`src/rtl/dmem_copy_engine.sv`:
```
// dmem_copy_engine: second data-memory master copying a word block src->dst with a running checksum
module dmem_copy_engine #(
    parameter int CNT_W = 16
) (
    input  logic             clk,
    input  logic             rst,
    input  logic             start,
    input  logic [31:0]      srcAddr,
    input  logic [31:0]      dstAddr,
    input  logic [CNT_W-1:0] count,
    output logic             busy,
    output logic             done,
    output logic [31:0]      checksum,
    output logic             memRead,
    output logic             memWrite,
    output logic [31:0]      address,
    output logic [31:0]      data,
    input  logic [31:0]      memIn
);
    typedef enum logic [1:0] {IDLE, READ, WRITE, DONE} state_t;
    state_t state, state_n;
    logic [31:0] src, dst, wbuf;
    logic [CNT_W-1:0] cnt, idx, idx_inc;
    always_ff @(posedge clk or posedge rst) begin
        if (rst) begin
            state    <= IDLE;
            src      <= '0;
            dst      <= '0;
            cnt      <= '0;
            idx      <= '0;
            wbuf     <= '0;
            checksum <= '0;
        end else begin
            state <= state_n;
            if (state == IDLE && start) begin
                src      <= srcAddr;
                dst      <= dstAddr;
                cnt      <= count;
                idx      <= '0;
                checksum <= '0;
            end
            if (state == READ) begin
                wbuf     <= memIn;
                checksum <= checksum + memIn;
            end
            if (state == WRITE) idx <= idx_inc;
        end
    end
    // every output is a decode of registered state, so nothing is combinational from inputs
    always_comb begin
        idx_inc  = idx + CNT_W'(1);
        state_n  = state == IDLE  ? (start ? (count != '0 ? READ : DONE) : IDLE) :
                   state == READ  ? WRITE :
                   state == WRITE ? (idx_inc == cnt ? DONE : READ) : IDLE;
        busy     = state != IDLE;
        done     = state == DONE;
        memRead  = state == READ;
        memWrite = state == WRITE;
        address  = memRead ? src + 32'(idx) : memWrite ? dst + 32'(idx) : '0;
        data     = memWrite ? wbuf : '0;
    end
endmodule
```
`config.mk`:
```
export PLATFORM = asap7
export DESIGN_NAME = dmem_copy_engine
export DESIGN_NICKNAME = d
export VERILOG_FILES = /design/src/rtl/dmem_copy_engine.sv
export SDC_FILE = /design/constraint.sdc
export NUM_CORES = 1
export LEC_CHECK = 0
export CORE_MARGIN = 1
export CORE_UTILIZATION = 60
export CORNER = BC
export CTS_BUF_LIST = BUFx4_ASAP7_75t_R BUFx8_ASAP7_75t_R
export DETAILED_ROUTE_END_ITERATION = 10
export DONT_BUFFER_PORTS = 1
export GPL_TIMING_DRIVEN = 0
export PLACE_DENSITY = 0.78
export SLEW_MARGIN = 20
export SYNTH_ARGS = -nofsm -noshare
export SYNTH_HDL_FRONTEND = slang
export SYNTH_SLANG_ARGS = --single-unit
```
`constraint.sdc`:
```
# times in ps, capacitances in fF
create_clock -name clk -period 930 [get_ports clk]
set_input_delay 46.5 -clock clk [delete_from_list [all_inputs] [get_ports clk]]
set_output_delay 46.5 -clock clk [all_outputs]
set_load 1 [all_outputs]
```
==> Yosys cells after proc, flatten, opt, wreduce, memory -nomap -nowiden <==
Cells that the tools add are included.
{ "classes": {"add_sub_neg": 4, "reduce_logical": 6, "muxes": 13, "n_eq_ne": 4} }
{ "ops": {"columns": ["operator", "n"], "rows": [
  ["two-way mux 32 bit", 5],
  ["adder 32 x 16 -> 32 bit", 2],
  ["adder 32 bit", 1],
  ["two-way mux 16 bit", 2],
  ["adder 16 x 1 -> 16 bit, second input constant", 1],
  ["equality test 16 bit", 1],
  ["nonzero test 16 bit", 1],
  ["two-way mux 2 bit", 6],
  ["nonzero test 2 bit", 3],
  ["equality test 2 bit, second input constant", 2],
  ["equality test 2 x 1 -> 1 bit, second input constant", 1],
  ["zero test 2 bit", 1],
  ["logical AND 1 bit", 1]
]} }
{ "totals": {"elab_cells": 34, "input_bits": 115, "register_bits": 162, "out_inout_bits": 100} }

==> Depth between registers and ports, before layout <==
Gate-level depths: netlist (run 1).
{ "depth": {"ltp_word": 6, "ltp_mapped": 14, "ltp_nobuf": 13} }

==> Worst setup path before layout (run 1) <==
No wires, ideal clock.
{ "synth_timing": {"kind": "reg2out", "from": "register idx[0]", "to": "output address[26]", "path_stages_with_launch": 15, "path_slack_ps": 507.7, "arrival_time_ps": 375.8, "path_cell_list": "DFFASRHQNx1 > BUFx2 > NOR2x1 > FAx1 > MAJx2 > MAJx2 > OA211x2 > OR5x1 > AND3x1 > BUFx3 > OR3x1 > OR3x1 > OR4x1 > XOR2x2 > AO22x1"} }
{ "synth_via": {"elab_chain_cells": 3, "elab_cells_between_ends": 4, "classes_between": "add/sub (2); mux (2)"} }
{ "synth_lines": {"columns": ["element", "line", "rtl"], "rows": [
  ["start: declaration", "23", "logic [CNT_W-1:0] cnt, idx, idx_inc;"],
  ["start signal: assignment", "46", "if (state == WRITE) idx <= idx_inc;"],
  ["adder 32 x 16 -> 32 bit", "59", "address = memRead ? src + 32'(idx) : memWrite ? dst + 32'(idx) : '0;"],
  ["two-way mux 32 bit", "59", null],
  ["two-way mux 32 bit *", "59", null],
  ["end: declaration", "16", "output logic [31:0] address,"]
]} }
Mark *: on every way between the ends. The rest lies on a longest branch, timed or not.

==> Worst setup path in the final report (run 1) <==
Same ends and word-level chain as after synthesis.

==> impl_metrics.prom, run 1 <==
# TYPE chip_impl_metric gauge
chip_impl_metric{name="fillCellCount",unit=""} 1591
chip_impl_metric{name="final-instance-count-excl-fill",unit=""} 1876
chip_impl_metric{name="remaining_drc_errors",unit=""} 0
chip_impl_info{name="hp-class",value="in2reg"} 1
chip_impl_metric{name="synthArstFlopShare",unit="%"} 100
chip_impl_metric{name="max_freq",unit="MHz"} 1920
chip_impl_metric{name="timing.critical_path.fanout_max",unit=""} 10
chip_impl_metric{name="grt_pass1_vias",unit=""} 13200
chip_impl_metric{name="dpl_cell_area",unit="um^2"} 198
chip_impl_metric{name="synth.yosys.seq_area_share",unit="%"} 33.1
chip_impl_metric{name="power.leakage",unit="nW"} 132
chip_impl_metric{name="post_synth.cell_area_avg",unit="um^2"} 0.139
chip_impl_metric{name="antenna-diode-count",unit=""} 0
chip_impl_metric{name="cts.repair_timing.setup_buffer_count",unit=""} 0
chip_impl_metric{name="fin_setup_tns",unit="ps"} 0
chip_impl_metric{name="overflow",unit=""} 0
chip_impl_metric{name="finalInstanceArea",unit="um^2"} 218
chip_impl_metric{name="post-place-ws",unit="ps"} 480
chip_impl_metric{name="ctsResizeCount",unit=""} 0
chip_impl_metric{name="min_period",unit="ps"} 521
chip_impl_metric{name="io-pin-count",unit=""} 215
chip_impl_metric{name="count_of_port_buffers_added_during_placement",unit=""} 0
chip_impl_metric{name="floorplan.initialDensity",unit="%"} 61.2
chip_impl_metric{name="timing.slew.headroom",unit="%"} 63.9
chip_impl_info{name="crit_path_start",value="idx[0]"} 1
chip_impl_info{name="result_of_the_run",value="finished, final reports clean"} 1
chip_impl_info{name="yosys.cell_count.top_type",value="DFFASRHQNx1_ASAP7_75t_R"} 1
chip_impl_metric{name="syn_inst",unit=""} 1334
chip_impl_metric{name="cts.path.max_buffers",unit=""} 2
chip_impl_metric{name="fin_total_pwr",unit="mW"} 2.08
chip_impl_metric{name="dr_vias",unit=""} 14600
chip_impl_info{name="regToRegStartpoint",value="idx[3]"} 1
chip_impl_info{name="yosysTopAreaCell",value="DFFASRHQNx1_ASAP7_75t_R"} 1
chip_impl_metric{name="post-route-worst-setup-slack",unit="ps"} 409
chip_impl_metric{name="finalSetupViolCount",unit=""} 0
chip_impl_metric{name="place_congestion",unit=""} 0.592
chip_impl_metric{name="avgViaCountPerCell",unit=""} 7.80
chip_impl_metric{name="die_width",unit="um"} 19.6
chip_impl_metric{name="h-tree-depth",unit=""} 4
chip_impl_metric{name="aggregate_global_route_resource_usage",unit="%"} 14.2
chip_impl_metric{name="drt_first_iter_violations",unit=""} 357
chip_impl_metric{name="ys_types",unit=""} 49
chip_impl_metric{name="timing.clock.skew",unit="ps"} 4.89
chip_impl_metric{name="placementRows",unit=""} 64
chip_impl_metric{name="wl",unit="um"} 4540
chip_impl_metric{name="reg2reg_setup_slack",unit="ps"} 575
chip_impl_metric{name="hold_viol",unit=""} 0
chip_impl_metric{name="numPlacedInstances",unit=""} 1627
chip_impl_metric{name="worst-endpoint-required",unit="ps"} 884
chip_impl_info{name="unrepaired_setup_endpoints_after_global_routing",value="false"} 1
chip_impl_metric{name="nets",unit=""} 1853
chip_impl_metric{name="area_growth_syn_to_layout",unit="%"} 17.3
chip_impl_metric{name="grt_start_max_net_pins",unit=""} 45
chip_impl_metric{name="ant_nets",unit=""} 0
chip_impl_info{name="worst_hold_startpoint",value="count[12]"} 1
chip_impl_info{name="worstSetupPathType",value="reg2out"} 1
chip_impl_metric{name="clkSlewWorstSetupHoldPaths",unit="ps"} 14
chip_impl_metric{name="worst-slew-pin-transition",unit="ps"} 115
chip_impl_metric{name="floorplan.core_area",unit="um^2"} 303
chip_impl_metric{name="timing.final.crit_share",unit="%"} 56.1
chip_impl_info{name="cts-root-buf",value="BUFx4_ASAP7_75t_R"} 1
chip_impl_metric{name="route.detailed.wl_per_inst",unit="um"} 2.42
chip_impl_metric{name="netlist_area",unit="um^2"} 186
chip_impl_metric{name="global_route_wire_length_before_repair",unit="um"} 6960
chip_impl_metric{name="tritoncts.num_buffers",unit=""} 17
chip_impl_metric{name="worst_ir_drop_vdd",unit="V"} 0.00244
chip_impl_metric{name="die_h",unit="um"} 19.6
chip_impl_metric{name="slew_viol_final",unit=""} 0
chip_impl_metric{name="firstDrtPassIters",unit=""} 4
chip_impl_metric{name="clock-sinks",unit=""} 162
chip_impl_metric{name="yosys_warnings",unit=""} 1
chip_impl_metric{name="worstSkewPairLatency",unit="ps"} 61
chip_impl_metric{name="drive_above_1_share",unit="%"} 47.7
chip_impl_metric{name="detailedPlacementHpwl",unit="um"} 3300
chip_impl_metric{name="die-area",unit="um^2"} 384
chip_impl_metric{name="power_density",unit="nW/um^2"} 9570
chip_impl_metric{name="worst_ep_arrival_time",unit="ps"} 475
chip_impl_info{name="synth_common_cells",value="DFFASRHQNx1_ASAP7_75t_R, OA21x2_ASAP7_75t_R, NAND2x1_ASAP7_75t_R, XNOR2x2_ASAP7_75t_R, XOR2x2_ASAP7_75t_R"} 1
chip_impl_metric{name="maxCapViolations",unit=""} 0
chip_impl_metric{name="ys_ff_latch",unit=""} 162
chip_impl_info{name="setup.worst_path.end_class",value="output pin"} 1
chip_impl_metric{name="synth_largest_type_area_fraction",unit="%"} 33.1
chip_impl_info{name="synth.area.top_cells",value="DFFASRHQNx1_ASAP7_75t_R, OA21x2_ASAP7_75t_R, XNOR2x2_ASAP7_75t_R, NAND2x1_ASAP7_75t_R, XOR2x2_ASAP7_75t_R"} 1
chip_impl_info{name="timing.critical_path.from_type",value="register"} 1
chip_impl_info{name="cts_tree",value="done"} 1
chip_impl_info{name="yosys_most_used_dff",value="DFFASRHQNx1_ASAP7_75t_R"} 1
[power by group]
part	switching (mW)	total, mW	internal, mW
Combinational	0.595	1.30	0.705
Clock	0.107	0.205	0.0977
Sequential	0.146	0.580	0.434
[routing by layer]
layer	track usage, %	part of all wire [%]	vias to the layer above	wire, um
M7	0	0	-	0
M6	0	0	0	0
M5	2.66	2.7	0	122
M4	5.80	15	137	690
M3	27.3	46	1210	2100
M2	34.0	36	8038	1630
M1	-	-	5250	-
[cell families after synthesis]
kind of cell | synth area share, %
and+or+nand+nor | 21.7
AOI/OAI and AO/OA | 23.2
xor gates and xnor gates | 14.3
DFF | 33.1
buffers and inverters | 4.63
adders and majority gates | 3.09
other | 0.0236
[area by class of cell]
class | count | area [um^2] | area share, %
Inverter | 64 | 2.83 | 1.30
Sequential cell | 162 | 61.4 | 28.2
Tie cell | 162 | 7.09 | 3.25
Buffer | 74 | 5.80 | 2.66
Clock buffer | 19 | 3.25 | 1.49
Tap cell | 128 | 3.73 | 1.71
Timing Repair Buffer | 221 | 17.1 | 7.85
Multi-Input combinational cell | 1033 | 116 | 53.1
Clock inverter | 13 | 1.02 | 0.469
[worst paths after layout]
kind	end	cells after the start
max in group asynchronous	src[6]	5
max	address[26]	14
min	state[1]	3
min in group asynchronous	checksum[6]	4
min reg2reg	checksum[31]	1
max reg2reg	state[1]	11
[layout by cell type, fill, tap and decap left out, types with 35 or more instances in the layout]
| master | n |
|---|---|
| AO21x1_ASAP7_75t_R | 68 |
| INVx1_ASAP7_75t_R | 63 |
| OAI21x1_ASAP7_75t_R | 57 |
| MAJx2_ASAP7_75t_R | 39 |
| NOR2x1_ASAP7_75t_R | 46 |
| XOR2x2_ASAP7_75t_R | 72 |
| OR3x1_ASAP7_75t_R | 44 |
| AND2x2_ASAP7_75t_R | 55 |
| OA21x2_ASAP7_75t_R | 157 |
| AND3x1_ASAP7_75t_R | 42 |
| DFFASRHQNx1_ASAP7_75t_R | 162 |
| TIEHIx1_ASAP7_75t_R | 162 |
| NAND2x1_ASAP7_75t_R | 154 |
| OR2x2_ASAP7_75t_R | 35 |
| BUFx2_ASAP7_75t_R | 277 |
| XNOR2x2_ASAP7_75t_R | 91 |
[registers in the layout, indices dropped and copies added, names as in the netlist]
signal    count
idx          16
checksum     32
state         2
dst          32
src          32
cnt          16
wbuf         32
[per-stage QoR]
step / hold slack, ps / util [%]
global route: 0.0165 / 71.8
global placement: 41.5 / 64.8
floorplan: 40.2 / -
finish: 3.66 / 71.8
CTS: 0.0918 / 71.7
detailed placement: 42.0 / 65.2
[critical path, stage by stage, from the launching register on]
cell,delay (ps)
DFFASRHQNx1_ASAP7_75t_R,56
BUFx2_ASAP7_75t_R,35
NOR2x1_ASAP7_75t_R,15
FAx1_ASAP7_75t_R,24
MAJx2_ASAP7_75t_R,27
MAJx2_ASAP7_75t_R,24
OA211x2_ASAP7_75t_R,27
OR5x1_ASAP7_75t_R,33
AND3x1_ASAP7_75t_R,14
BUFx3_ASAP7_75t_R,20
OR3x1_ASAP7_75t_R,32
OR3x1_ASAP7_75t_R,29
OR4x1_ASAP7_75t_R,29
XOR2x2_ASAP7_75t_R,25
AO22x1_ASAP7_75t_R,20
[timing repair]
| action | 4_1_cts | 5_1_grt |
|---|---|---|
| endpoints found under the hold margin | 123 | 3 |
| hold buffers | 214 | 3 |
| setup endpoints to repair | 0 | 0 |
(Power assumes the default switching activity.)
==> inputs of run 2 (changes only) <==
CORE_UTILIZATION = 59   (was 60)
PLACE_DENSITY = 0.8   (was 0.78)
clock period = 462 ps   (was 930 ps; I/O delays follow)
==> impl_metrics.prom, run 2 (synthesis gave the netlist of run 1 again) <==
# TYPE chip_impl_metric gauge
chip_impl_metric{name="die_width",unit="um"} 19.7
chip_impl_metric{name="die-area",unit="um^2"} 390
chip_impl_metric{name="aggregate_global_route_resource_usage",unit="%"} 14.9
chip_impl_metric{name="avgViaCountPerCell",unit=""} 7.69
chip_impl_metric{name="drive_above_1_share",unit="%"} 53.9
chip_impl_metric{name="m2_length",unit="um"} 1720
chip_impl_info{name="setup.worst_path.end_class",value="output pin"} 1
chip_impl_metric{name="h-tree-depth",unit=""} 4
chip_impl_info{name="cts-root-buf",value="BUFx4_ASAP7_75t_R"} 1
chip_impl_metric{name="timing.final.crit_share",unit="%"} 99.0
chip_impl_metric{name="post-route-worst-setup-slack",unit="ps"} 4.48
chip_impl_metric{name="clock-sinks",unit=""} 162
chip_impl_metric{name="floorplan.initialDensity",unit="%"} 59.9
chip_impl_metric{name="drt_first_iter_violations",unit=""} 365
chip_impl_metric{name="global_route_wire_length_before_repair",unit="um"} 7350
chip_impl_metric{name="detailedPlacementHpwl",unit="um"} 3320
chip_impl_metric{name="fin_total_pwr",unit="mW"} 4.34
chip_impl_metric{name="overflow",unit=""} 0
chip_impl_metric{name="post-place-ws",unit="ps"} 38.9
chip_impl_metric{name="grt_pass1_vias",unit=""} 14000
chip_impl_info{name="unrepaired_setup_endpoints_after_global_routing",value="true"} 1
chip_impl_metric{name="timing.critical_path.fanout_max",unit=""} 8
chip_impl_metric{name="placementRows",unit=""} 65
chip_impl_metric{name="worst_ir_drop_vdd",unit="V"} 0.00446
chip_impl_metric{name="grt_start_max_net_pins",unit=""} 47
chip_impl_info{name="layout_commonest_cell",value="BUFx2_ASAP7_75t_R"} 1
chip_impl_metric{name="maxCapViolations",unit=""} 0
chip_impl_metric{name="worstSkewPairLatency",unit="ps"} 62
chip_impl_info{name="hp-class",value="in2reg"} 1
chip_impl_metric{name="m4_routed_length",unit="um"} 718
chip_impl_metric{name="area_growth_syn_to_layout",unit="%"} 26.9
chip_impl_metric{name="firstDrtPassIters",unit=""} 4
chip_impl_metric{name="route.detailed.wl_per_inst",unit="um"} 2.42
chip_impl_metric{name="dr_vias",unit=""} 16200
chip_impl_metric{name="finalSetupViolCount",unit=""} 0
chip_impl_metric{name="io-pin-count",unit=""} 215
chip_impl_metric{name="floorplan.core_area",unit="um^2"} 310
chip_impl_info{name="result_of_the_run",value="finished, final reports clean"} 1
chip_impl_info{name="timing.critical_path.from_type",value="register"} 1
chip_impl_metric{name="die_h",unit="um"} 19.7
chip_impl_metric{name="worst-endpoint-required",unit="ps"} 439
chip_impl_metric{name="worst_ep_arrival_time",unit="ps"} 434
chip_impl_metric{name="timing.slew.headroom",unit="%"} 50.7
chip_impl_metric{name="power.leakage",unit="nW"} 143
chip_impl_metric{name="ant_nets",unit=""} 0
chip_impl_info{name="cts_tree",value="done"} 1
chip_impl_metric{name="cts.path.max_buffers",unit=""} 2
chip_impl_metric{name="wl",unit="um"} 5120
chip_impl_metric{name="hold_ws",unit="ps"} 2.62
chip_impl_metric{name="remaining_drc_errors",unit=""} 0
chip_impl_metric{name="tritoncts.num_buffers",unit=""} 17
chip_impl_metric{name="timing.clock.skew",unit="ps"} 5.66
chip_impl_metric{name="fillCellCount",unit=""} 1331
chip_impl_metric{name="clkSlewWorstSetupHoldPaths",unit="ps"} 17
chip_impl_info{name="layout.cells.most_common_list",value="BUFx2_ASAP7_75t_R, DFFASRHQNx1_ASAP7_75t_R, TIEHIx1_ASAP7_75t_R, OA21x2_ASAP7_75t_R, NAND2x1_ASAP7_75t_R"} 1
chip_impl_metric{name="min_period",unit="ps"} 458
chip_impl_metric{name="power_density",unit="nW/um^2"} 18400
chip_impl_metric{name="count_of_port_buffers_added_during_placement",unit=""} 0
chip_impl_metric{name="slew_viol_final",unit=""} 0
chip_impl_metric{name="place_congestion",unit=""} 0.578
chip_impl_metric{name="hold_viol",unit=""} 0
chip_impl_metric{name="max_freq",unit="MHz"} 2190
chip_impl_metric{name="nets",unit=""} 2085
chip_impl_metric{name="m3_length",unit="um"} 2500
chip_impl_info{name="worstSetupPathType",value="reg2out"} 1
chip_impl_metric{name="worst-slew-pin-transition",unit="ps"} 158
chip_impl_metric{name="antenna-diode-count",unit=""} 0
[run 2: changes by cell type in the layout (fill, tap and decap cells not counted), sizes merged]
cell and change:
BUF +236, INV -5, CKINVDC +1
[run 2: where the power goes]
part           total [mW]  leakage (nW)  switching [mW]  internal, mW
clock               0.445          4.00           0.216         0.229
combinational        2.72           120            1.25          1.48
sequential           1.17          19.2           0.300         0.873
total                4.34           143            1.76          2.58
[run 2: path summary, 6_finish.rpt]
path,slack [ps],to,depth (start not counted),startpoint
max reg2reg,103,state[1],11,idx[0]
max in group asynchronous,384,src[7],5,rst
min,3,cnt[2],4,count[2]
max,4,address[26],14,idx[0]
min in group asynchronous,5,wbuf[8],5,rst
min reg2reg,43,checksum[31],1,checksum[31]
[run 2: what timing repair did]
item,in CTS,in global routing
pin swaps,1,4
setup buffers,2,6
hold endpoints to repair,185,57
cloned,0,0
endpoints found under the setup margin,4,4
hold buffers,333,109
gates resized for setup,7,2
[run 2: metrics by stage]
step	utilization (%)	setup TNS, ps	std cells	instance area [um^2]
floorplan	-	0	1495	193
finish	76.0	0	2110	236
global placement	63.4	0	1625	196
global route	76.0	-7.57	2110	236
CTS	73.2	0	1995	227
detailed placement	63.7	0	1628	197
[run 2: cell type report]
class	count	area, um^2	area share [%]
tap	130	3.79	1.61
timing repair buffer	453	33.9	14.4
multi-input combinational	1033	116	49.1
buffer	74	6.01	2.55
clock buffer	23	3.88	1.65
clock inverter	9	1.05	0.446
tie	162	7.09	3.01
sequential	162	61.4	26.1
inverter	64	2.84	1.21
[run 2: layer usage]
metal,up-vias,share of wire (%),global-route usage [%]
M7,-,0,0
M3,1473,49,29.9
M6,2,0.059,0
M1,5716,-,-
M2,8822,34,34.7
M4,199,14,4.70
M5,8,3.3,3.48
[run 2: critical path, cell delays in order (launching register included)]
cell                     delay [ps]
DFFASRHQNx1_ASAP7_75t_R          47
BUFx6f_ASAP7_75t_R               19
NOR2x1_ASAP7_75t_R               13
FAx1_ASAP7_75t_R                 21
MAJx2_ASAP7_75t_R                25
MAJx2_ASAP7_75t_R                23
OA211x2_ASAP7_75t_R              27
OR5x1_ASAP7_75t_R                32
AND3x1_ASAP7_75t_R               15
BUFx6f_ASAP7_75t_R               16
OR3x2_ASAP7_75t_R                28
OR3x1_ASAP7_75t_R                27
OR4x1_ASAP7_75t_R                30
XOR2x2_ASAP7_75t_R               25
AO22x1_ASAP7_75t_R               20
==> inputs of run 3 (changes only) <==
ABC_AREA = 1   (was not set)
==> impl_metrics.prom, run 3 <==
# TYPE chip_impl_metric gauge
chip_impl_info{name="result_of_the_run",value="finished, final reports clean"} 1
chip_impl_metric{name="timing.final.crit_share",unit="%"} 75.9
chip_impl_metric{name="drive_above_1_share",unit="%"} 36.4
chip_impl_metric{name="synth.yosys.seq_area_share",unit="%"} 29.5
chip_impl_metric{name="worst_ep_arrival_time",unit="ps"} 328
chip_impl_metric{name="timing.clock.skew",unit="ps"} 5.10
chip_impl_info{name="critical-path-top-cell-by-count",value="NAND2x1_ASAP7_75t_R"} 1
chip_impl_metric{name="timing.slew.headroom",unit="%"} 63.0
chip_impl_metric{name="area_growth_syn_to_layout",unit="%"} 24.0
chip_impl_metric{name="firstDrtPassIters",unit=""} 4
chip_impl_metric{name="netlist_area",unit="um^2"} 208
chip_impl_metric{name="post-route-worst-setup-slack",unit="ps"} 111
chip_impl_info{name="cts-root-buf",value="BUFx4_ASAP7_75t_R"} 1
chip_impl_info{name="layout.cells.most_common_list",value="BUFx2_ASAP7_75t_R, NOR2x1_ASAP7_75t_R, INVx1_ASAP7_75t_R, AO21x1_ASAP7_75t_R"} 1
chip_impl_metric{name="reg2reg_setup_slack",unit="ps"} 198
chip_impl_info{name="unrepaired_setup_endpoints_after_global_routing",value="false"} 1
chip_impl_info{name="worstSetupPathType",value="reg2out"} 1
chip_impl_metric{name="critical_path.n_buffers_inverters",unit=""} 3
chip_impl_metric{name="timing.critical_path.slowest_cell_delay",unit="ps"} 41
chip_impl_metric{name="post-place-ws",unit="ps"} 177
chip_impl_metric{name="sequential_cell_area",unit="um^2"} 61.4
chip_impl_metric{name="grt_pass1_vias",unit=""} 16500
chip_impl_metric{name="aggregate_global_route_resource_usage",unit="%"} 15.7
chip_impl_metric{name="post_synth.cell_area_avg",unit="um^2"} 0.122
chip_impl_metric{name="timing.critical_path.fanout_max",unit=""} 5
chip_impl_metric{name="die-area",unit="um^2"} 432
chip_impl_metric{name="route.detailed.wl_per_inst",unit="um"} 2.24
chip_impl_info{name="setup.worst_path.end_class",value="output pin"} 1
chip_impl_metric{name="syn_inst",unit=""} 1710
chip_impl_info{name="cts_tree",value="done"} 1
chip_impl_metric{name="maxCapViolations",unit=""} 0
chip_impl_info{name="synth.area.top_cells",value="DFFASRHQNx1_ASAP7_75t_R, NOR2x1_ASAP7_75t_R, AO21x1_ASAP7_75t_R, NAND2x1_ASAP7_75t_R, OAI21x1_ASAP7_75t_R"} 1
chip_impl_metric{name="slew_viol_final",unit=""} 0
chip_impl_metric{name="nets",unit=""} 2468
chip_impl_metric{name="wl",unit="um"} 5610
chip_impl_metric{name="hold_viol",unit=""} 0
chip_impl_info{name="yosys_most_used_dff",value="DFFASRHQNx1_ASAP7_75t_R"} 1
chip_impl_metric{name="cts.path.max_buffers",unit=""} 2
chip_impl_info{name="critical_path.slowest_cell",value="DFFASRHQNx1_ASAP7_75t_R"} 1
chip_impl_metric{name="fillCellCount",unit=""} 1681
chip_impl_metric{name="max_freq",unit="MHz"} 2850
chip_impl_metric{name="dr_vias",unit=""} 17700
chip_impl_metric{name="fin_setup_tns",unit="ps"} 0
chip_impl_metric{name="h-tree-depth",unit=""} 4
chip_impl_metric{name="power.leakage",unit="nW"} 145
chip_impl_metric{name="floorplan.core_area",unit="um^2"} 349
chip_impl_metric{name="floorplan.initialDensity",unit="%"} 59.6
chip_impl_info{name="crit_family",value="simple AND/OR/NAND/NOR gates"} 1
chip_impl_metric{name="m4_routed_length",unit="um"} 675
chip_impl_metric{name="io-pin-count",unit=""} 215
chip_impl_metric{name="overflow",unit=""} 0
chip_impl_metric{name="count_of_port_buffers_added_during_placement",unit=""} 0
chip_impl_metric{name="remaining_drc_errors",unit=""} 0
chip_impl_metric{name="final_core_utilization",unit="%"} 73.9
chip_impl_metric{name="worstSkewPairLatency",unit="ps"} 63
chip_impl_metric{name="worst-slew-pin-transition",unit="ps"} 119
chip_impl_info{name="layout_commonest_cell",value="BUFx2_ASAP7_75t_R"} 1
chip_impl_metric{name="hold_ws",unit="ps"} 1.01
chip_impl_metric{name="die_width",unit="um"} 20.8
chip_impl_metric{name="worst-endpoint-required",unit="ps"} 439
chip_impl_metric{name="grt_start_max_net_pins",unit=""} 49
chip_impl_metric{name="tritoncts.num_buffers",unit=""} 17
chip_impl_metric{name="ant_nets",unit=""} 0
chip_impl_metric{name="fin_total_pwr",unit="mW"} 4.15
chip_impl_metric{name="cp_num_cells",unit=""} 15
chip_impl_metric{name="ys_types",unit=""} 41
chip_impl_metric{name="detailedPlacementHpwl",unit="um"} 4000
chip_impl_metric{name="worst_ir_drop_vdd",unit="V"} 0.00524
chip_impl_info{name="timing.critical_path.from_type",value="register"} 1
chip_impl_metric{name="reg2reg_depth",unit=""} 14
chip_impl_metric{name="avgViaCountPerCell",unit=""} 7.07
chip_impl_metric{name="yosys_warnings",unit=""} 1
chip_impl_metric{name="die_h",unit="um"} 20.8
chip_impl_metric{name="drt_first_iter_violations",unit=""} 284
chip_impl_metric{name="finalSetupViolCount",unit=""} 0
chip_impl_metric{name="antenna-diode-count",unit=""} 0
chip_impl_info{name="critical_path.cell_chain",value="BUFx3 -> INVx1 -> FAx1 -> INVx1 -> AND2x2 -> NAND2x1 -> NAND2x1 -> NAND2x1 -> NAND2x2 -> NAND2x1 -> NAND2x1 -> NAND2x1 -> AOI21x1 -> OAI21x1 -> NAND2x1"} 1
chip_impl_info{name="yosys.cell_count.top_type",value="NOR2x1_ASAP7_75t_R"} 1
chip_impl_metric{name="area_taken_by_multi_input_logic_gates",unit="um^2"} 132
chip_impl_metric{name="power_density",unit="nW/um^2"} 16100
chip_impl_metric{name="synth_largest_type_area_fraction",unit="%"} 29.5
chip_impl_metric{name="place_congestion",unit=""} 0.615
chip_impl_metric{name="clkSlewWorstSetupHoldPaths",unit="ps"} 15
chip_impl_metric{name="synthArstFlopShare",unit="%"} 100
chip_impl_info{name="synth_common_cells",value="NOR2x1_ASAP7_75t_R, INVx1_ASAP7_75t_R, AO21x1_ASAP7_75t_R, DFFASRHQNx1_ASAP7_75t_R, NAND2x1_ASAP7_75t_R"} 1
chip_impl_metric{name="m2_length",unit="um"} 1670
chip_impl_metric{name="ys_ff_latch",unit=""} 162
chip_impl_metric{name="min_period",unit="ps"} 351
chip_impl_metric{name="ctsResizeCount",unit=""} 0
chip_impl_info{name="hp-class",value="in2async"} 1
chip_impl_metric{name="m3_length",unit="um"} 3060
chip_impl_metric{name="clock-sinks",unit=""} 162
chip_impl_metric{name="placementRows",unit=""} 69
chip_impl_info{name="yosysTopAreaCell",value="DFFASRHQNx1_ASAP7_75t_R"} 1
chip_impl_metric{name="global_route_wire_length_before_repair",unit="um"} 8500
## run 3: cell families after synthesis
group,share of synthesized area (%)
adders and majority gates,1.37
buffers and inverters,7.21
xor gates and xnor gates,8.90
AOI/OAI and AO/OA,23.3
other,0.0210
and+or+nand+nor,29.7
DFF,29.5
## run 3: area by class of cell
| class | instances | area share (%) |
|---|---|---|
| multi-input combinational | 1267 | 51.0 |
| sequential | 162 | 23.8 |
| timing repair buffer | 460 | 13.3 |
| inverter | 219 | 3.78 |
| tie | 162 | 2.75 |
| buffer | 61 | 2.04 |
| tap | 138 | 1.56 |
| clock buffer | 20 | 1.24 |
| clock inverter | 11 | 0.537 |
## run 3: worst min-delay path, stage by stage
cell	delay, ps
BUFx2_ASAP7_75t_R	10
BUFx2_ASAP7_75t_R	12
BUFx2_ASAP7_75t_R	13
INVx3_ASAP7_75t_R	8
BUFx16f_ASAP7_75t_R	18
## run 3: metrics by stage
stage | area, um^2 | std cells
floorplan | 215 | 1871
global placement | 219 | 2009
detailed placement | 220 | 2012
CTS | 255 | 2453
global route | 258 | 2500
finish | 258 | 2500
## run 3: repair_timing
item,4_1_cts,5_1_grt
setup buffers,0,0
endpoints found under the hold margin,186,24
hold buffers,410,47
## run 3: path summary, 6_finish.rpt
path | start | to
worst max-delay path | idx[1] | address[24]
worst min-delay path | rst | checksum[22]
worst max register to register | idx[0] | state[1]
worst min register to register | checksum[1] | checksum[1]
max in group asynchronous | rst | idx[6]
min in group clk | memIn[7] | checksum[7]
## run 3: power breakdown
part           internal, mW  total [mW]  switching, mW  leakage, nW
sequential            0.842        1.13          0.289         18.3
clock                 0.193       0.409          0.216         3.47
combinational          1.23        2.61           1.38          123
total                  2.27        4.15           1.88          145
## run 3: routing by layer
metal | part of all wire [%] | global-route usage, % | up-vias
M7 | 0 | 0 | -
M1 | - | - | 6615
M3 | 55 | 36.1 | 1326
M4 | 12 | 4.21 | 191
M5 | 3.6 | 4.20 | 0
M6 | 0 | 0 | 0
M2 | 30 | 31.1 | 9550
